$ cat config.mk
export PLATFORM = ihp-sg13g2
export DESIGN_NAME = simple_bus_arbiter
export DESIGN_NICKNAME = d
export VERILOG_FILES = /design/src/rtl/simple_bus_arbiter.sv
export SDC_FILE = /design/constraint.sdc
export NUM_CORES = 1
export LEC_CHECK = 0
export ABC_AREA = 1
export BUFFER_PORTS_ARGS = -buffer_cell sg13g2_buf_4
export CAP_MARGIN = 20
export CORE_AREA = 20 20 83 86
export CTS_CLUSTER_SIZE = 4
export DETAILED_ROUTE_END_ITERATION = 7
export DIE_AREA = 0 0 103 106
export GPL_TIMING_DRIVEN = 0
export HOLD_SLACK_MARGIN = 0.15
export PLACE_DENSITY_LB_ADDON = 0.3
export SLEW_MARGIN = 0
export SYNTH_ARGS = -nofsm -noshare
export SYNTH_HDL_FRONTEND = slang
export SYNTH_SLANG_ARGS = --single-unit
$ cat constraint.sdc
create_clock -name clk -period 1.9 [get_ports clk]
set_clock_uncertainty 0.15 [all_clocks]
set_input_delay 0 -clock clk [delete_from_list [all_inputs] [get_ports clk]]
set_output_delay 0 -clock clk [all_outputs]
set_load 0.005 [all_outputs]
$ cat src/rtl/simple_bus_arbiter.sv
// simple_bus_arbiter
//   Round-robin arbiter sharing one simple_bus segment between NUM_REQ
//   requesters. Issues a registered one-hot grant, forwards the owner's `a`
//   bit onto the shared bus with one cycle of latency, and inserts a single
//   idle cycle (RELEASE) between consecutive owners.
//
//   Optional feature: define SIMPLE_BUS_ARB_TIMEOUT_EN to compile in the hold
//   counter, the forced-revoke transition after MAX_HOLD grant cycles while
//   another requester is waiting, and the revoke_cnt port.
//
// Ports
//   clk        : clock, rising edge
//   rst        : asynchronous active-high reset
//   req        : per-requester request level
//   done       : per-requester release pulse (owner's bit only)
//   req_a      : per-requester value for bus signal a (owner's bit only)
//   gnt        : registered one-hot grant, zero when no owner
//   gnt_id     : index of the current owner, holds last owner when idle
//   busy       : high while a grant is active
//   bus_a      : registered owner req_a, zero when no owner
//   revoke_cnt : saturating count of forced revokes (timeout build only)

module simple_bus_arbiter #(
    parameter int NUM_REQ  = 4,
    parameter int MAX_HOLD = 16,
    localparam int ID_W    = $clog2(NUM_REQ)
) (
    input  logic               clk,
    input  logic               rst,
    input  logic [NUM_REQ-1:0] req,
    input  logic [NUM_REQ-1:0] done,
    input  logic [NUM_REQ-1:0] req_a,
    output logic [NUM_REQ-1:0] gnt,
    output logic [ID_W-1:0]    gnt_id,
    output logic               busy,
    output logic               bus_a
`ifdef SIMPLE_BUS_ARB_TIMEOUT_EN
    ,
    output logic [7:0]         revoke_cnt
`endif
);

    if (NUM_REQ < 2 || NUM_REQ > 16) begin : g_bad_num_req
        $error("simple_bus_arbiter: NUM_REQ must be in 2..16");
    end
    if (MAX_HOLD < 1 || MAX_HOLD > 255) begin : g_bad_max_hold
        $error("simple_bus_arbiter: MAX_HOLD must be in 1..255");
    end

    localparam int unsigned NREQ_U = NUM_REQ;

    typedef enum logic [1:0] {
        S_IDLE,
        S_GRANT,
        S_RELEASE
    } state_e;

    state_e               state_q, state_d;
    logic [NUM_REQ-1:0]   gnt_q, gnt_d;
    logic [ID_W-1:0]      gnt_id_q, gnt_id_d;
    logic [ID_W-1:0]      last_q, last_d;
    logic                 bus_a_q, bus_a_d;

    logic                 any_req;
    logic                 found;
    logic [ID_W-1:0]      win;
    logic                 owner_rel;

`ifdef SIMPLE_BUS_ARB_TIMEOUT_EN
    localparam logic [7:0] HOLD_LIM = 8'(MAX_HOLD);

    logic [7:0]           hold_q, hold_d;
    logic [7:0]           revoke_q, revoke_d;
    logic                 others_req;

    assign others_req = |(req & ~gnt_q);
`endif

    assign any_req   = |req;
    // Normal end of tenure: owner drops its request or pulses done.
    assign owner_rel = !req[gnt_id_q] || done[gnt_id_q];

    // Round-robin search starting just after the last owner; the previous
    // owner is therefore examined last and wins only if nobody else asks.
    always_comb begin
        int unsigned idx;
        found = 1'b0;
        win   = last_q;
        idx   = 0;
        for (int unsigned k = 1; k <= NREQ_U; k++) begin
            idx = (32'(last_q) + k) % NREQ_U;
            if (!found && req[ID_W'(idx)]) begin
                found = 1'b1;
                win   = ID_W'(idx);
            end
        end
    end

    always_comb begin
        state_d  = state_q;
        gnt_d    = gnt_q;
        gnt_id_d = gnt_id_q;
        last_d   = last_q;
        bus_a_d  = 1'b0;
`ifdef SIMPLE_BUS_ARB_TIMEOUT_EN
        hold_d   = hold_q;
        revoke_d = revoke_q;
`endif
        case (state_q)
            S_IDLE, S_RELEASE: begin
                gnt_d = '0;
                if (any_req && found) begin
                    state_d  = S_GRANT;
                    gnt_id_d = win;
                    last_d   = win;
                    for (int unsigned i = 0; i < NREQ_U; i++) begin
                        gnt_d[i] = (ID_W'(i) == win);
                    end
`ifdef SIMPLE_BUS_ARB_TIMEOUT_EN
                    hold_d = '0;
`endif
                end else begin
                    state_d = S_IDLE;
                end
            end
            S_GRANT: begin
                if (owner_rel) begin
                    state_d = S_RELEASE;
                    gnt_d   = '0;
`ifdef SIMPLE_BUS_ARB_TIMEOUT_EN
                end else if (hold_q == HOLD_LIM && others_req) begin
                    state_d = S_RELEASE;
                    gnt_d   = '0;
                    if (revoke_q != 8'hFF) begin
                        revoke_d = revoke_q + 8'd1;
                    end
`endif
                end else begin
                    // bus_a is the owner's req_a registered here, so it
                    // lags req_a by one cycle and is zero on grant/release edges.
                    bus_a_d = req_a[gnt_id_q];
`ifdef SIMPLE_BUS_ARB_TIMEOUT_EN
                    if (hold_q != HOLD_LIM) begin
                        hold_d = hold_q + 8'd1;
                    end
`endif
                end
            end
            default: begin
                state_d = S_IDLE;
                gnt_d   = '0;
            end
        endcase
    end

    always_ff @(posedge clk or posedge rst) begin
        if (rst) begin
            state_q  <= S_IDLE;
            gnt_q    <= '0;
            gnt_id_q <= '0;
            last_q   <= ID_W'(NUM_REQ - 1);
            bus_a_q  <= 1'b0;
`ifdef SIMPLE_BUS_ARB_TIMEOUT_EN
            hold_q   <= '0;
            revoke_q <= '0;
`endif
        end else begin
            state_q  <= state_d;
            gnt_q    <= gnt_d;
            gnt_id_q <= gnt_id_d;
            last_q   <= last_d;
            bus_a_q  <= bus_a_d;
`ifdef SIMPLE_BUS_ARB_TIMEOUT_EN
            hold_q   <= hold_d;
            revoke_q <= revoke_d;
`endif
        end
    end

    assign gnt    = gnt_q;
    assign gnt_id = gnt_id_q;
    assign busy   = (state_q == S_GRANT);
    assign bus_a  = bus_a_q;
`ifdef SIMPLE_BUS_ARB_TIMEOUT_EN
    assign revoke_cnt = revoke_q;
`endif

endmodule

# Yosys cells after proc, flatten, opt, wreduce, memory -nomap -nowiden
# Index checks and enable logic that the tools add are counted.
[word_totals] register_bits=11 in_bits=14 output_inout_bits=8 elab_cells=64
[op_classes] n_addsub=4 magnitude_cmp=5 eq_ne=6 n_mux=30 reduce_logical=14
[ops] operator="< comparator 2 x 3 -> 1 bit, second input constant" count=5
[ops] operator="binary-select mux 1 bit (select 2 bit)" count=7
[ops] operator="2-to-1 mux 1 bit" count=14
[ops] operator="2-to-1 mux 2 bit" count=5
[ops] operator="2-to-1 mux 4 bit" count=2
[ops] operator="one-hot mux 4 bit (2 select lines)" count=1
[ops] operator="adder 2 x 1 -> 2 bit, second input constant" count=2
[ops] operator="adder 2 bit, second input constant" count=2
[ops] operator="equality test 2 bit, first input constant" count=2
[ops] operator="logical AND 1 bit" count=4
[ops] operator="logical NOT 1 bit" count=4
[ops] operator="logical NOT 2 bit" count=2
[ops] operator="one-hot mux 2 bit (2 select lines)" count=1
[ops] operator="OR reduction 4 bit" count=1
[ops] operator="equality test 1 x 2 -> 1 bit, first input constant" count=1
[ops] operator="equality test 2 x 1 -> 1 bit, second input constant" count=1
[ops] operator="equality test 2 bit, second input constant" count=1
[ops] operator="!= test 2 x 1 -> 1 bit, second input constant" count=1
[ops] operator="AND reduction 2 bit" count=1
[ops] operator="OR reduction 2 bit" count=1
[ops] operator="logical OR 1 bit" count=1

# Depth between registers and ports, before layout
# Gate-level depths: netlist of the first run.
[logic_depth] ltp_word=16 depth_mapped=13 mapped_depth_nobuf=12

# Least setup slack after synthesis of the first run
# Ideal clock, no wire load.
[synth_timing] path_type="register to register" startpoint="reg last_q[0]" endpoint="reg gnt_q[3], in the netlist gnt[3]" setup_ps=117 arrival_ps=925 t_required_ps=1633 setup_slack_ps=708 stages_incl_launch_ff=11 n_path_buf=1 period_less_slack_ps=1192 cell_sequence="dfrbpq_1 > buf_16 > xnor2_1 > nor2_1 > nor2_2 > nand3_1 > inv_2 > nand2_1 > nand2_2 > nand2_1 > nand2_1"
[synth_between] elab_chain_len=16 word_cells_on_any_way=30 cone_classes="add/sub: 4; eq/ne: 1; mux: 18; reduce/logical: 7"
[synth_lines] item="from (decl)" line_no="61" text="logic [ID_W-1:0] last_q, last_d;"
[synth_lines] item="from (signal assigned)" line_no="161" text="last_q <= ID_W'(NUM_REQ - 1);"
[synth_lines] item="from (signal assigned)" line_no="171" text="last_q <= last_d;"
[synth_lines] item="adder 2 x 1 -> 2 bit" line_no="91" text="idx = (32'(last_q) + k) % NREQ_U;"
[synth_lines] item="binary-select mux 1 bit (select 2 bit)" line_no="92" text="if (!found && req[ID_W'(idx)]) begin"
[synth_lines] item="2-to-1 mux 1 bit (not written as such)" line_no="92"
[synth_lines] item="2-to-1 mux 1 bit" line_no="92"
[synth_lines] item="logical NOT 1 bit" line_no="92"
[synth_lines] item="logical AND 1 bit" line_no="92"
[synth_lines] item="2-to-1 mux 1 bit" line_no="92"
[synth_lines] item="logical NOT 1 bit" line_no="92"
[synth_lines] item="logical AND 1 bit" line_no="92"
[synth_lines] item="2-to-1 mux 1 bit" line_no="92"
[synth_lines] item="logical NOT 1 bit" line_no="92"
[synth_lines] item="logical AND 1 bit" line_no="92"
[synth_lines] item="2-to-1 mux 2 bit / 2-to-1 mux 1 bit (equally long branches)" line_no="92"
[synth_lines] item="equality test 2 bit / logical AND 1 bit (equally long branches)" line_no="117, 112"
[synth_lines] item="2-to-1 mux 4 bit *" line_no="112" text="if (any_req && found) begin"
[synth_lines] item="one-hot mux 4 bit (2 select lines) *" line_no="109" text="case (state_q)"
[synth_lines] item="to (signal assigned)" line_no="169" text="gnt_q <= gnt_d;"
[synth_lines] item="to (decl)" line_no="59" text="logic [NUM_REQ-1:0] gnt_q, gnt_d;"
# Every way passes the cells marked *; elsewhere a longest branch is shown, timed or not. The select of a mux whose other input is x is not followed.
# A chain may end at the register's enable or synchronous reset.

# Worst setup path in the final report of the first run
[layout_timing] startpoint="reg gnt_id_q[1], in the netlist gnt_id[1]" endpoint="reg bus_a_q, in the netlist bus_a"
[layout_between] elab_chain_len=6 word_cells_on_any_way=10 cone_classes="mux: 8; reduce/logical: 2"
[layout_lines] item="from (decl)" line_no="60" text="logic [ID_W-1:0] gnt_id_q, gnt_id_d;"
[layout_lines] item="from (signal assigned)" line_no="170" text="gnt_id_q <= gnt_id_d;"
[layout_lines] item="binary-select mux 1 bit (select 2 bit)" line_no="81" text="assign owner_rel = !req[gnt_id_q] || done[gnt_id_q];"
[layout_lines] item="2-to-1 mux 1 bit (not written as such)" line_no="81"
[layout_lines] item="logical NOT 1 bit" line_no="81"
[layout_lines] item="logical OR 1 bit" line_no="81"
[layout_lines] item="2-to-1 mux 1 bit *" line_no="127" text="if (owner_rel) begin"
[layout_lines] item="2-to-1 mux 1 bit *" line_no="109"
[layout_lines] item="net bus_a_d" line_no="62" text="logic bus_a_q, bus_a_d;"
[layout_lines] item="to (signal assigned)" line_no="172" text="bus_a_q <= bus_a_d;"
[layout_lines] item="to (decl)" line_no="62"
# The timed path passes the listed nets; every way through them passes the cells marked *. The select of a mux whose other input is x is not followed.

==> impl_metrics.py, run 1 <==
metrics = {
    "outcome": {
        "status": "finished, final reports clean",
    },
    "cts": {
        "post-cts-setup-buffers": 0,
        "clock_latency_ns": 0.16,
        "clockBufferDepth": 2,
        "cts_num_sinks": 11,
        "clk_pin_slew_worst_paths_ns": 0.07,
        "numCtsBuffers": 3,
        "cts_tree": "built",
        "h-tree-depth": 1,
        "cts_root_buf": "buf_2",
    },
    "route": {
        "metal4_length_um": 31,
        "wire_per_inst_um": 19.5,
        "drc_errors": 0,
        "drt.antenna.violating_nets": 0,
        "routed_via_density": 5.19,
        "first_iter_violations": 25,
        "wirelength_um": 2900,
        "drtPass1Iterations": 4,
        "routed.top_layer": "Metal4",
        "vias": 773,
        "dr_wl_metal3_um": 1300,
        "wl_metal2_um": 1570,
    },
    "placement": {
        "port-buffer-count": 21,
        "gp_congestion": 0.497,
        "dp_hpwl_um": 2230,
        "dp_worst_setup_slack_ns": 0.341,
    },
    "pwr": {
        "p_leak_nw": 131,
        "peakVddDrop_mv": 4.50,
        "powerDensity_nw_per_um2": 673,
    },
    "final_layout": {
        "antennaDiodeCount": 0,
        "final_common_cell": "nand2_1",
        "area_growth_pct": 36.6,
        "finalNetCount": 164,
        "drive_above_1_share": 0.201,
        "final_cell_mix": "nand2_1 (39), buf_4 (21), inv_1 (16)",
    },
    "sta": {
        "drv_fanout": 0,
        "setup_ws_ns": 0.156,
        "relSlewSlack": 0.915,
        "report.final.slew_viol_count": 0,
        "finalSetupViolations": 0,
        "tightest_slew_ns": 0.214,
        "fin_setup_tns_ns": 0,
        "timing.hold.ws_ns": 0.160,
        "fin_crit_ns": 1.74,
        "fmax_mhz": 573,
        "rsz0062_at_grt": "false",
        "fin_crit_sh": 0.918,
        "finalHoldViolations": 0,
    },
    "worst_setup_path": {
        "cp_max_fo": 5,
        "arrival_ns": 1.64,
        "cp-end-kind": "flip-flop",
        "start_kind": "flip-flop",
        "timing_worst_setup_path_type": "flip-flop to flip-flop",
        "critPathRequiredTime_ns": 1.79,
    },
    "die": {
        "tap_cells": 0,
        "die_x_um": 103,
        "num_rows": 16,
        "start_util": 0.363,
        "die_height_um": 106,
        "fp.coreArea_um2": 3770,
        "io_pins": 22,
        "die-area_um2": 10900,
    },
    "synthesis": {
        "yosysWarnings": 1,
        "syn_area_um2": 1370,
        "synthCells": 113,
        "ys_seq_elements": 11,
        "yosysUniqueCellTypes": 18,
        "synthesis.nets": 127,
        "ys_seq_area_frac": 0.393,
        "avgSynthCellArea_um2": 12.1,
    },
    "worst_hold_path": {
        "hold_path.class": "flip-flop to flip-flop",
    },
    "global_routing": {
        "grt_pass1_vias": 824,
        "grt-ovfl-total": 0,
        "grt_max_degree": 9,
        "grt_pass1_wl_um": 4730,
        "antenna_found_initial": 0,
        "grt.total_usage": 0.0394,
    },
    "flow_run": {
        "maxCapViolations": 0,
    },
}
==> metrics by stage <==
step	utilization	total power, W	std cells	area [um^2]
finish	0.496	0.00126	149	1870
global route	0.496	0.00137	149	1870
CTS	0.495	0.00126	149	1870
detailed placement	0.448	0.00114	136	1690
global placement	0.444	0.00111	134	1670
floorplan	-	0.000941	113	1370
==> Yosys cell counts, drive strengths merged <==
cell	count	area [um^2]
nand3	6	54.4
nand2b	3	27.2
a21o	1	12.7
inv	17	96.2
buf	1	45.4
nand4	1	10.9
nor2b	2	18.1
nor3	3	27.2
a21oi	7	63.5
o21ai	6	54.4
dfrbpq	11	539
nand2	40	294
nor2	13	98.0
xnor2	1	14.5
xor2	1	14.5
==> where the power goes <==
| group | internal [W] | switching, W |
|---|---|---|
| Sequential | 0.000448 | 0.0000433 |
| Clock | 0.0000331 | 0.0000462 |
| Combinational | 0.000310 | 0.000377 |
| Total | 0.000791 | 0.000467 |
==> path summary, 6_finish.rpt <==
kind                                             from                endpoint  slack (ns)  cells after the start
worst min register to register     gnt[3]$_DFFE_PP0P_      gnt[3]$_DFFE_PP0P_        0.16                      2
worst max-delay path            gnt_id[1]$_DFFE_PP0P_         bus_a$_DFF_PP0_        0.16                      8
min in group asynchronous                         rst   gnt_id[0]$_DFFE_PP0P_        0.35                      3
max in group asynchronous                         rst  state_q[1]$_DFFE_PP0P_        0.97                      4
worst max register to register  gnt_id[1]$_DFFE_PP0P_         bus_a$_DFF_PP0_        0.16                      8
worst min-delay path               gnt[3]$_DFFE_PP0P_      gnt[3]$_DFFE_PP0P_        0.16                      2
==> worst max-delay path, cell delays in order, from the launching register on <==
cell,delay [ns]
dfrbpq_2,0.23
inv_1,0.08
nor3_1,0.08
dlygate4sd3_1,0.38
nor2_1,0.04
nand2_1,0.04
nand3_1,0.14
a21oi_1,0.09
dlygate4sd3_1,0.39
==> layout make-up <==
| type | count | area [um^2] |
|---|---|---|
| inverters | 17 | 96.2 |
| plain buffers | 1 | 45.4 |
| repair buffers | 32 | 466 |
| clock buffers | 3 | 27.2 |
| fillers | 234 | 1900 |
| clock inverters | 1 | 5.44 |
| multi-input cells | 84 | 689 |
| flip-flops and latches | 11 | 541 |
==> registers in the layout, indices dropped and copies added, names as in the netlist <==
name / flops
gnt_id: 2
gnt: 4
last_q: 2
bus_a: 1
state_q: 2
==> routing by layer <==
layer,vias to the layer above,global-route usage
Metal5,-,0
Metal4,0,0
Metal3,6,0.0642
Metal2,335,0.0984
Metal1,432,-
==> logic make-up (layout without fill, tap and decap cells) <==
family / count (synthesis) / count (layout) / share of synthesized area
xor+xnor: 2 / 2 / 0.0212
compound gates: 14 / 14 / 0.0954
flops: 11 / 11 / 0.393
simple gates: 68 / 68 / 0.387
buf+inv: 18 / 54 / 0.103
==> timing repair <==
action / CTS / global route
gates resized for setup: 0 / 1
hold buffers: 9 / 0
hold endpoints to repair: 6 / 0
setup endpoints to repair: 0 / 2
(Power assumes the default switching activity.)
==> run 2: changes to the inputs <==
--- a/config.mk
+++ b/config.mk
@@ -5,8 +5,7 @@
 export SDC_FILE = /design/constraint.sdc
 export NUM_CORES = 1
 export LEC_CHECK = 0
-export ABC_AREA = 1
-export BUFFER_PORTS_ARGS = -buffer_cell sg13g2_buf_4
+export BUFFER_PORTS_ARGS = -buffer_cell sg13g2_buf_2
 export CAP_MARGIN = 20
 export CORE_AREA = 20 20 83 86
 export CTS_CLUSTER_SIZE = 4
==> impl_metrics.py, run 2 <==
metrics = {
    "outcome": {
        "status": "finished, final reports clean",
    },
    "final_layout": {
        "fillers": 239,
        "final_common_cell": "buf_2",
        "register_area_um2": 539,
        "area_growth_pct": 41.1,
        "antennaDiodeCount": 0,
        "final_cell_mix": "buf_2 (24), dlygate4sd3_1 (13), dfrbpq_1 (11)",
        "multiInputGateArea_um2": 510,
        "final_util": 0.402,
        "largest_reg_flops": 4,
        "finalNetCount": 116,
        "drive_above_1_share": 0.277,
        "fin_cells": 101,
    },
    "global_routing": {
        "grt_max_degree": 9,
        "grt-ovfl-total": 0,
        "antenna_found_initial": 0,
        "grt.total_usage": 0.0291,
        "grt_pass1_wl_um": 3380,
        "grt_pass1_vias": 561,
    },
    "cts": {
        "cts_num_sinks": 11,
        "clock_latency_ns": 0.16,
        "cts_resized": 0,
        "cts_tree": "built",
        "clk_pin_slew_worst_paths_ns": 0.06,
        "h-tree-depth": 1,
        "clockBufferDepth": 2,
        "cts_root_buf": "buf_2",
        "numCtsBuffers": 3,
    },
    "pwr": {
        "powerDensity_nw_per_um2": 619,
        "peakVddDrop_mv": 2.52,
        "p_leak_nw": 151,
        "swShare": 0.256,
        "intPower_w": 0.000700,
        "switchingPower_w": 0.000241,
        "comb_power_share": 0.375,
        "clock_power_share": 0.084,
        "p_seq_frac": 0.541,
    },
    "route": {
        "drc_errors": 0,
        "wirelength_um": 2210,
        "drtPass1Iterations": 4,
        "metal4_length_um": 21,
        "vias": 541,
        "routed_via_density": 5.36,
        "wl_metal2_um": 1170,
        "routed.top_layer": "Metal4",
        "dr_wl_metal3_um": 1020,
        "wire_per_inst_um": 21.9,
        "first_iter_violations": 53,
        "drt.antenna.violating_nets": 0,
    },
    "worst_setup_path": {
        "arrival_ns": 1.63,
        "cpMostUsedCell": "dlygate4sd3_1",
        "rr_startpoint": "gnt_id[0]$_DFFE_PP0P_",
        "critPathRequiredTime_ns": 1.79,
        "cp_top_family": "buffers and inverters",
        "cp-end-kind": "flip-flop",
        "cp_max_fo": 7,
        "timing_worst_setup_path_type": "input pin to flip-flop",
        "critical_path_buf_inv_count": 4,
        "max_stage_delay_ns": 0.42,
        "r2r_slack_ns": 0.32,
        "path_cells": "dlygate4sd3_1, buf_2, nor4_2, dlygate4sd3_1, nor2_2, nand3_1, dlygate4sd3_1, o21ai_1",
        "cpMaxStageDelayCell": "dlygate4sd3_1",
        "start_kind": "input pin",
        "reg2reg_depth": 4,
        "worstReg2RegEnd": "bus_a$_DFF_PP0_",
    },
    "placement": {
        "port-buffer-count": 21,
        "gp_congestion": 0.495,
        "dp_cells": 84,
        "dp_hpwl_um": 1700,
    },
    "synthesis": {
        "syn_area_um2": 1080,
        "synthCells": 62,
        "synthTopCellsByArea": "dfrbpq_1 (50%), mux4_1 (7.1%), nor2b_1 (6.7%), o21ai_1 (6.7%), nand3_1 (5.1%)",
        "synthesis.nets": 76,
        "synth_most_common_cell": "dfrbpq_1",
        "avgSynthCellArea_um2": 17.4,
        "yosysUniqueCellTypes": 22,
        "yosysWarnings": 1,
        "synth_top_area_cell": "dfrbpq_1",
        "ys_seq_area_frac": 0.501,
        "yosys.area.top_type_share": 0.501,
        "synthTopCellsByCount": "dfrbpq_1 (11), nor2b_1 (8), o21ai_1 (8)",
        "ys.flop_type": "dfrbpq_1",
        "ys_seq_elements": 11,
    },
    "sta": {
        "relSlewSlack": 0.912,
        "report.final.slew_viol_count": 0,
        "fin_crit_ns": 1.74,
        "rsz0062_at_grt": "false",
        "finalSetupViolations": 0,
        "finalHoldViolations": 0,
        "fmax_mhz": 576,
        "drv_fanout": 0,
        "tightest_slew_ns": 0.221,
        "fin_setup_tns_ns": 0,
        "fin_crit_sh": 0.914,
    },
    "die": {
        "tap_cells": 0,
        "die-area_um2": 10900,
        "num_rows": 16,
        "io_pins": 22,
        "fp.coreArea_um2": 3770,
        "start_util": 0.285,
        "die_x_um": 103,
        "die_height_um": 106,
    },
    "worst_hold_path": {
        "min_from": "gnt[2]$_DFFE_PP0P_",
        "whs_endpoint": "gnt[2]$_DFFE_PP0P_",
        "hold_path.class": "flip-flop to flip-flop",
        "min_path_cells": 2,
    },
    "flow_run": {
        "maxCapViolations": 0,
    },
}
run 2: changes by cell type after synthesis, sizes merged, moves of 2 or more:
cell / previous run / this run
nand2b: 3 / 1
nor3: 3 / 0
mux4: 0 / 2
nor2b: 2 / 9
inv: 17 / 5
nand2: 40 / 5
o21ai: 6 / 8
a21oi: 7 / 1
nand3b: 0 / 2
nor2: 13 / 4
run 2: layout make-up:
type,instances,area share
flip-flops and latches,11,0.355
clock inverters,1,0.00358
multi-input cells,46,0.336
inverters,5,0.0179
clock buffers,3,0.0179
repair buffers,35,0.270
run 2: logic make-up (layout without fill, tap and decap cells):
| group | Yosys count | in the layout | synth area share |
|---|---|---|---|
| muxes | 3 | 3 | 0.0877 |
| and+or+nand+nor | 32 | 32 | 0.288 |
| DFF | 11 | 11 | 0.501 |
| buffers and inverters | 5 | 44 | 0.0253 |
| AOI/OAI and AO/OA | 11 | 11 | 0.0978 |
run 2: metal layers:
layer	track usage	vias up
Metal1	-	304
Metal2	0.0685	228
Metal3	0.0504	9
Metal4	0	0
Metal5	0	-
run 2: worst max path at each step:
stage / from / to / slack, ns / cells past startpoint
6_report: req[3] / gnt[3]$_DFFE_PP0P_ / 0.16 / 8
5_1_grt: req[3] / gnt[3]$_DFFE_PP0P_ / 0.08 / 8
4_1_cts: req[3] / gnt[3]$_DFFE_PP0P_ / 0.20 / 8
3_5_place_dp: last_q[1]$_DFFE_PP1P_ / gnt[0]$_DFFE_PP0P_ / 0.80 / 4
3_3_place_gp: last_q[1]$_DFFE_PP1P_ / gnt[0]$_DFFE_PP0P_ / 0.81 / 4
2_1_floorplan: last_q[1]$_DFFE_PP1P_ / gnt[0]$_DFFE_PP0P_ / 0.92 / 4
run 2: tightest hold or removal path, delay by kind of cell, from the launching register on:
kind / cells / cell delay (ns)
flops: 1 / 0.19
compound gates: 1 / 0.04
simple gates: 1 / 0.04
run 2: stage by stage:
step / setup slack [ns] / total power (W) / cell area (um^2) / hold slack (ns)
after floorplan: 0.917 / 0.000703 / 1080 / 0.00510
after global placement: 0.808 / 0.000809 / 1270 / 0.0741
after detailed placement: 0.805 / 0.000814 / 1270 / 0.0723
after CTS: 0.197 / 0.000946 / 1520 / 0.152
after global routing: 0.0805 / 0.000997 / 1520 / 0.175
final: 0.163 / 0.000941 / 1520 / 0.150
run 2: power by group through the flow:
stage / clock network, W / logic (W) / registers [W]
finish: 0.0000787 / 0.000353 / 0.000509
detailed placement: 0 / 0.000299 / 0.000516
global placement: 0 / 0.000296 / 0.000513
global route: 0.0000884 / 0.000388 / 0.000521
floorplan: 0 / 0.000198 / 0.000505
CTS: 0.0000800 / 0.000354 / 0.000511
run 2: timing repair:
action                                  CTS  global route
endpoints found under the hold margin    14             0
endpoints found under the setup margin    0             0
setup buffers                             0             0
hold buffers                             13             0
==> run 3: changes to the inputs <==
--- a/config.mk
+++ b/config.mk
@@ -5,6 +5,7 @@
 export SDC_FILE = /design/constraint.sdc
 export NUM_CORES = 1
 export LEC_CHECK = 0
+export ABC_AREA = 1
 export BUFFER_PORTS_ARGS = -buffer_cell sg13g2_buf_2
 export CAP_MARGIN = 20
 export CORE_AREA = 20 20 83 86
==> impl_metrics.py, run 3 (synthesized netlist as in run 1, its figures left out) <==
metrics = {
    "flow_run": {
        "maxCapViolations": 0,
    },
    "sta": {
        "setup_ws_ns": 0.125,
        "rsz0062_at_grt": "false",
        "drv_fanout": 0,
        "relSlewSlack": 0.914,
        "finalSetupViolations": 0,
        "finalHoldViolations": 0,
        "tightest_slew_ns": 0.216,
        "fin_crit_sh": 0.934,
        "fmax_mhz": 564,
        "fin_crit_ns": 1.77,
        "report.final.slew_viol_count": 0,
        "fin_setup_tns_ns": 0,
    },
    "cts": {
        "clockBufferDepth": 2,
        "cts_root_buf": "buf_2",
        "cts_resized": 0,
        "clk_pin_slew_worst_paths_ns": 0.06,
        "clock_latency_ns": 0.16,
        "post-cts-setup-buffers": 0,
        "cts_tree": "built",
        "numCtsBuffers": 3,
        "h-tree-depth": 1,
        "postCtsHoldBufs": 9,
        "cts_num_sinks": 11,
    },
    "worst_setup_path": {
        "rr_startpoint": "gnt_id[1]$_DFFE_PP0P_",
        "worstReg2RegEnd": "bus_a$_DFF_PP0_",
        "cpMostUsedCell": "dlygate4sd3_1",
        "r2r_slack_ns": 0.13,
        "cpMaxStageDelayCell": "dlygate4sd3_1",
        "path_cells": "inv_1, nor3_1, dlygate4sd3_1, nor2_1, nand2_1, nand3_1, a21oi_1, dlygate4sd3_1",
        "max_stage_delay_ns": 0.39,
        "worstSetupStartpoint": "gnt_id[1]$_DFFE_PP0P_",
        "cp_max_fo": 5,
        "critPathRequiredTime_ns": 1.80,
        "start_kind": "flip-flop",
        "cp-end-kind": "flip-flop",
        "arrival_ns": 1.67,
        "reg2reg_depth": 8,
        "timing_worst_setup_path_type": "flip-flop to flip-flop",
    },
    "final_layout": {
        "final_cell_mix": "nand2_1 (39), buf_2 (24), inv_1 (16)",
        "final_common_cell": "nand2_1",
        "drive_above_1_share": 0.195,
        "final_cell_area_um2": 1750,
        "area_growth_pct": 28.1,
        "register_area_um2": 539,
        "antennaDiodeCount": 0,
        "largest_reg_flops": 4,
        "multiInputGateArea_um2": 689,
        "finalNetCount": 164,
        "fillers": 241,
    },
    "die": {
        "num_rows": 16,
        "io_pins": 22,
        "die_height_um": 106,
        "tap_cells": 0,
        "fp.coreArea_um2": 3770,
        "die-area_um2": 10900,
        "die_x_um": 103,
        "start_util": 0.363,
    },
    "global_routing": {
        "grt-ovfl-total": 0,
        "antenna_found_initial": 0,
        "grt_pass1_vias": 789,
        "grt_max_degree": 9,
        "grt.total_usage": 0.0373,
        "grt_pass1_wl_um": 4560,
    },
    "route": {
        "first_iter_violations": 20,
        "wirelength_um": 2790,
        "routed_via_density": 5.38,
        "wire_per_inst_um": 18.8,
        "drtPass1Iterations": 4,
        "drc_errors": 0,
        "drt.antenna.violating_nets": 0,
        "vias": 802,
    },
    "placement": {
        "port-buffer-count": 21,
        "gp_congestion": 0.498,
        "dpl-instance-area_um2": 1570,
        "dp_hpwl_um": 2190,
        "dp_worst_setup_slack_ns": 0.360,
    },
    "worst_hold_path": {
        "hold_path.class": "flip-flop to flip-flop",
        "min_path_cells": 2,
        "min_from": "gnt[1]$_DFFE_PP0P_",
        "whs_endpoint": "gnt[1]$_DFFE_PP0P_",
    },
    "pwr": {
        "p_leak_nw": 136,
        "powerDensity_nw_per_um2": 689,
        "peakVddDrop_mv": 4.43,
    },
    "outcome": {
        "status": "finished, final reports clean",
    },
}
-- run 3: cell count changes in the layout (fill, tap and decap cells not counted), sizes merged, moves of 3 or more --
cell / before / now
a21oi: 1 / 7
nor2: 4 / 13
inv: 6 / 18
nand2: 5 / 40
nor3: 0 / 3
nor2b: 9 / 2
dlygate4sd3: 13 / 9
-- run 3: per-stage QoR --
step	hold slack (ns)	instances	power [W]	util
after global routing	0.180	149	0.00133	0.465
after CTS	0.158	149	0.00122	0.465
after global placement	0.0709	134	0.00108	0.413
after detailed placement	0.0715	136	0.00110	0.417
final	0.154	149	0.00121	0.465
after floorplan	-0.00182	113	0.000941	-
-- run 3: cell type report --
type                       instances  share of cell area
clock inverter                     1             0.00310
sequential                        11               0.307
multi-input combinational         84               0.393
clock buffer                       3              0.0155
timing repair buffer              32               0.201
buffer                             1              0.0259
inverter                          17              0.0548
-- run 3: worst max-delay path: cells and delay by family, from the launching register on --
kind / cells / cell delay [ns]
AOI/OAI and AO/OA: 1 / 0.10
buffers and inverters: 3 / 0.88
DFF: 1 / 0.24
and+or+nand+nor: 4 / 0.29
-- run 3: how the worst max path moves through the flow --
stage | endpoint | slack, ns | cells past startpoint
2_1_floorplan | gnt[3]$_DFFE_PP0P_ | 0.71 | 10
3_3_place_gp | gnt[2]$_DFFE_PP0P_ | 0.60 | 10
3_5_place_dp | gnt[1]$_DFFE_PP0P_ | 0.36 | 11
4_1_cts | state_q[0]$_DFFE_PP0P_ | 0.14 | 8
5_1_grt | bus_a$_DFF_PP0_ | 0.01 | 8
6_report | bus_a$_DFF_PP0_ | 0.13 | 8
-- run 3: routing by layer --
| metal | part of all wire | GRT usage | wire length, um |
|---|---|---|---|
| Metal5 | 0 | 0 | 0 |
| Metal4 | 0.0036 | 0 | 10 |
| Metal3 | 0.46 | 0.0622 | 1300 |
| Metal2 | 0.53 | 0.0910 | 1490 |
-- run 3: where the power goes --
group / internal (W) / switching [W]
logic: 0.000281 / 0.000362
registers: 0.000446 / 0.0000405
clock network: 0.0000331 / 0.0000468
total: 0.000760 / 0.000449
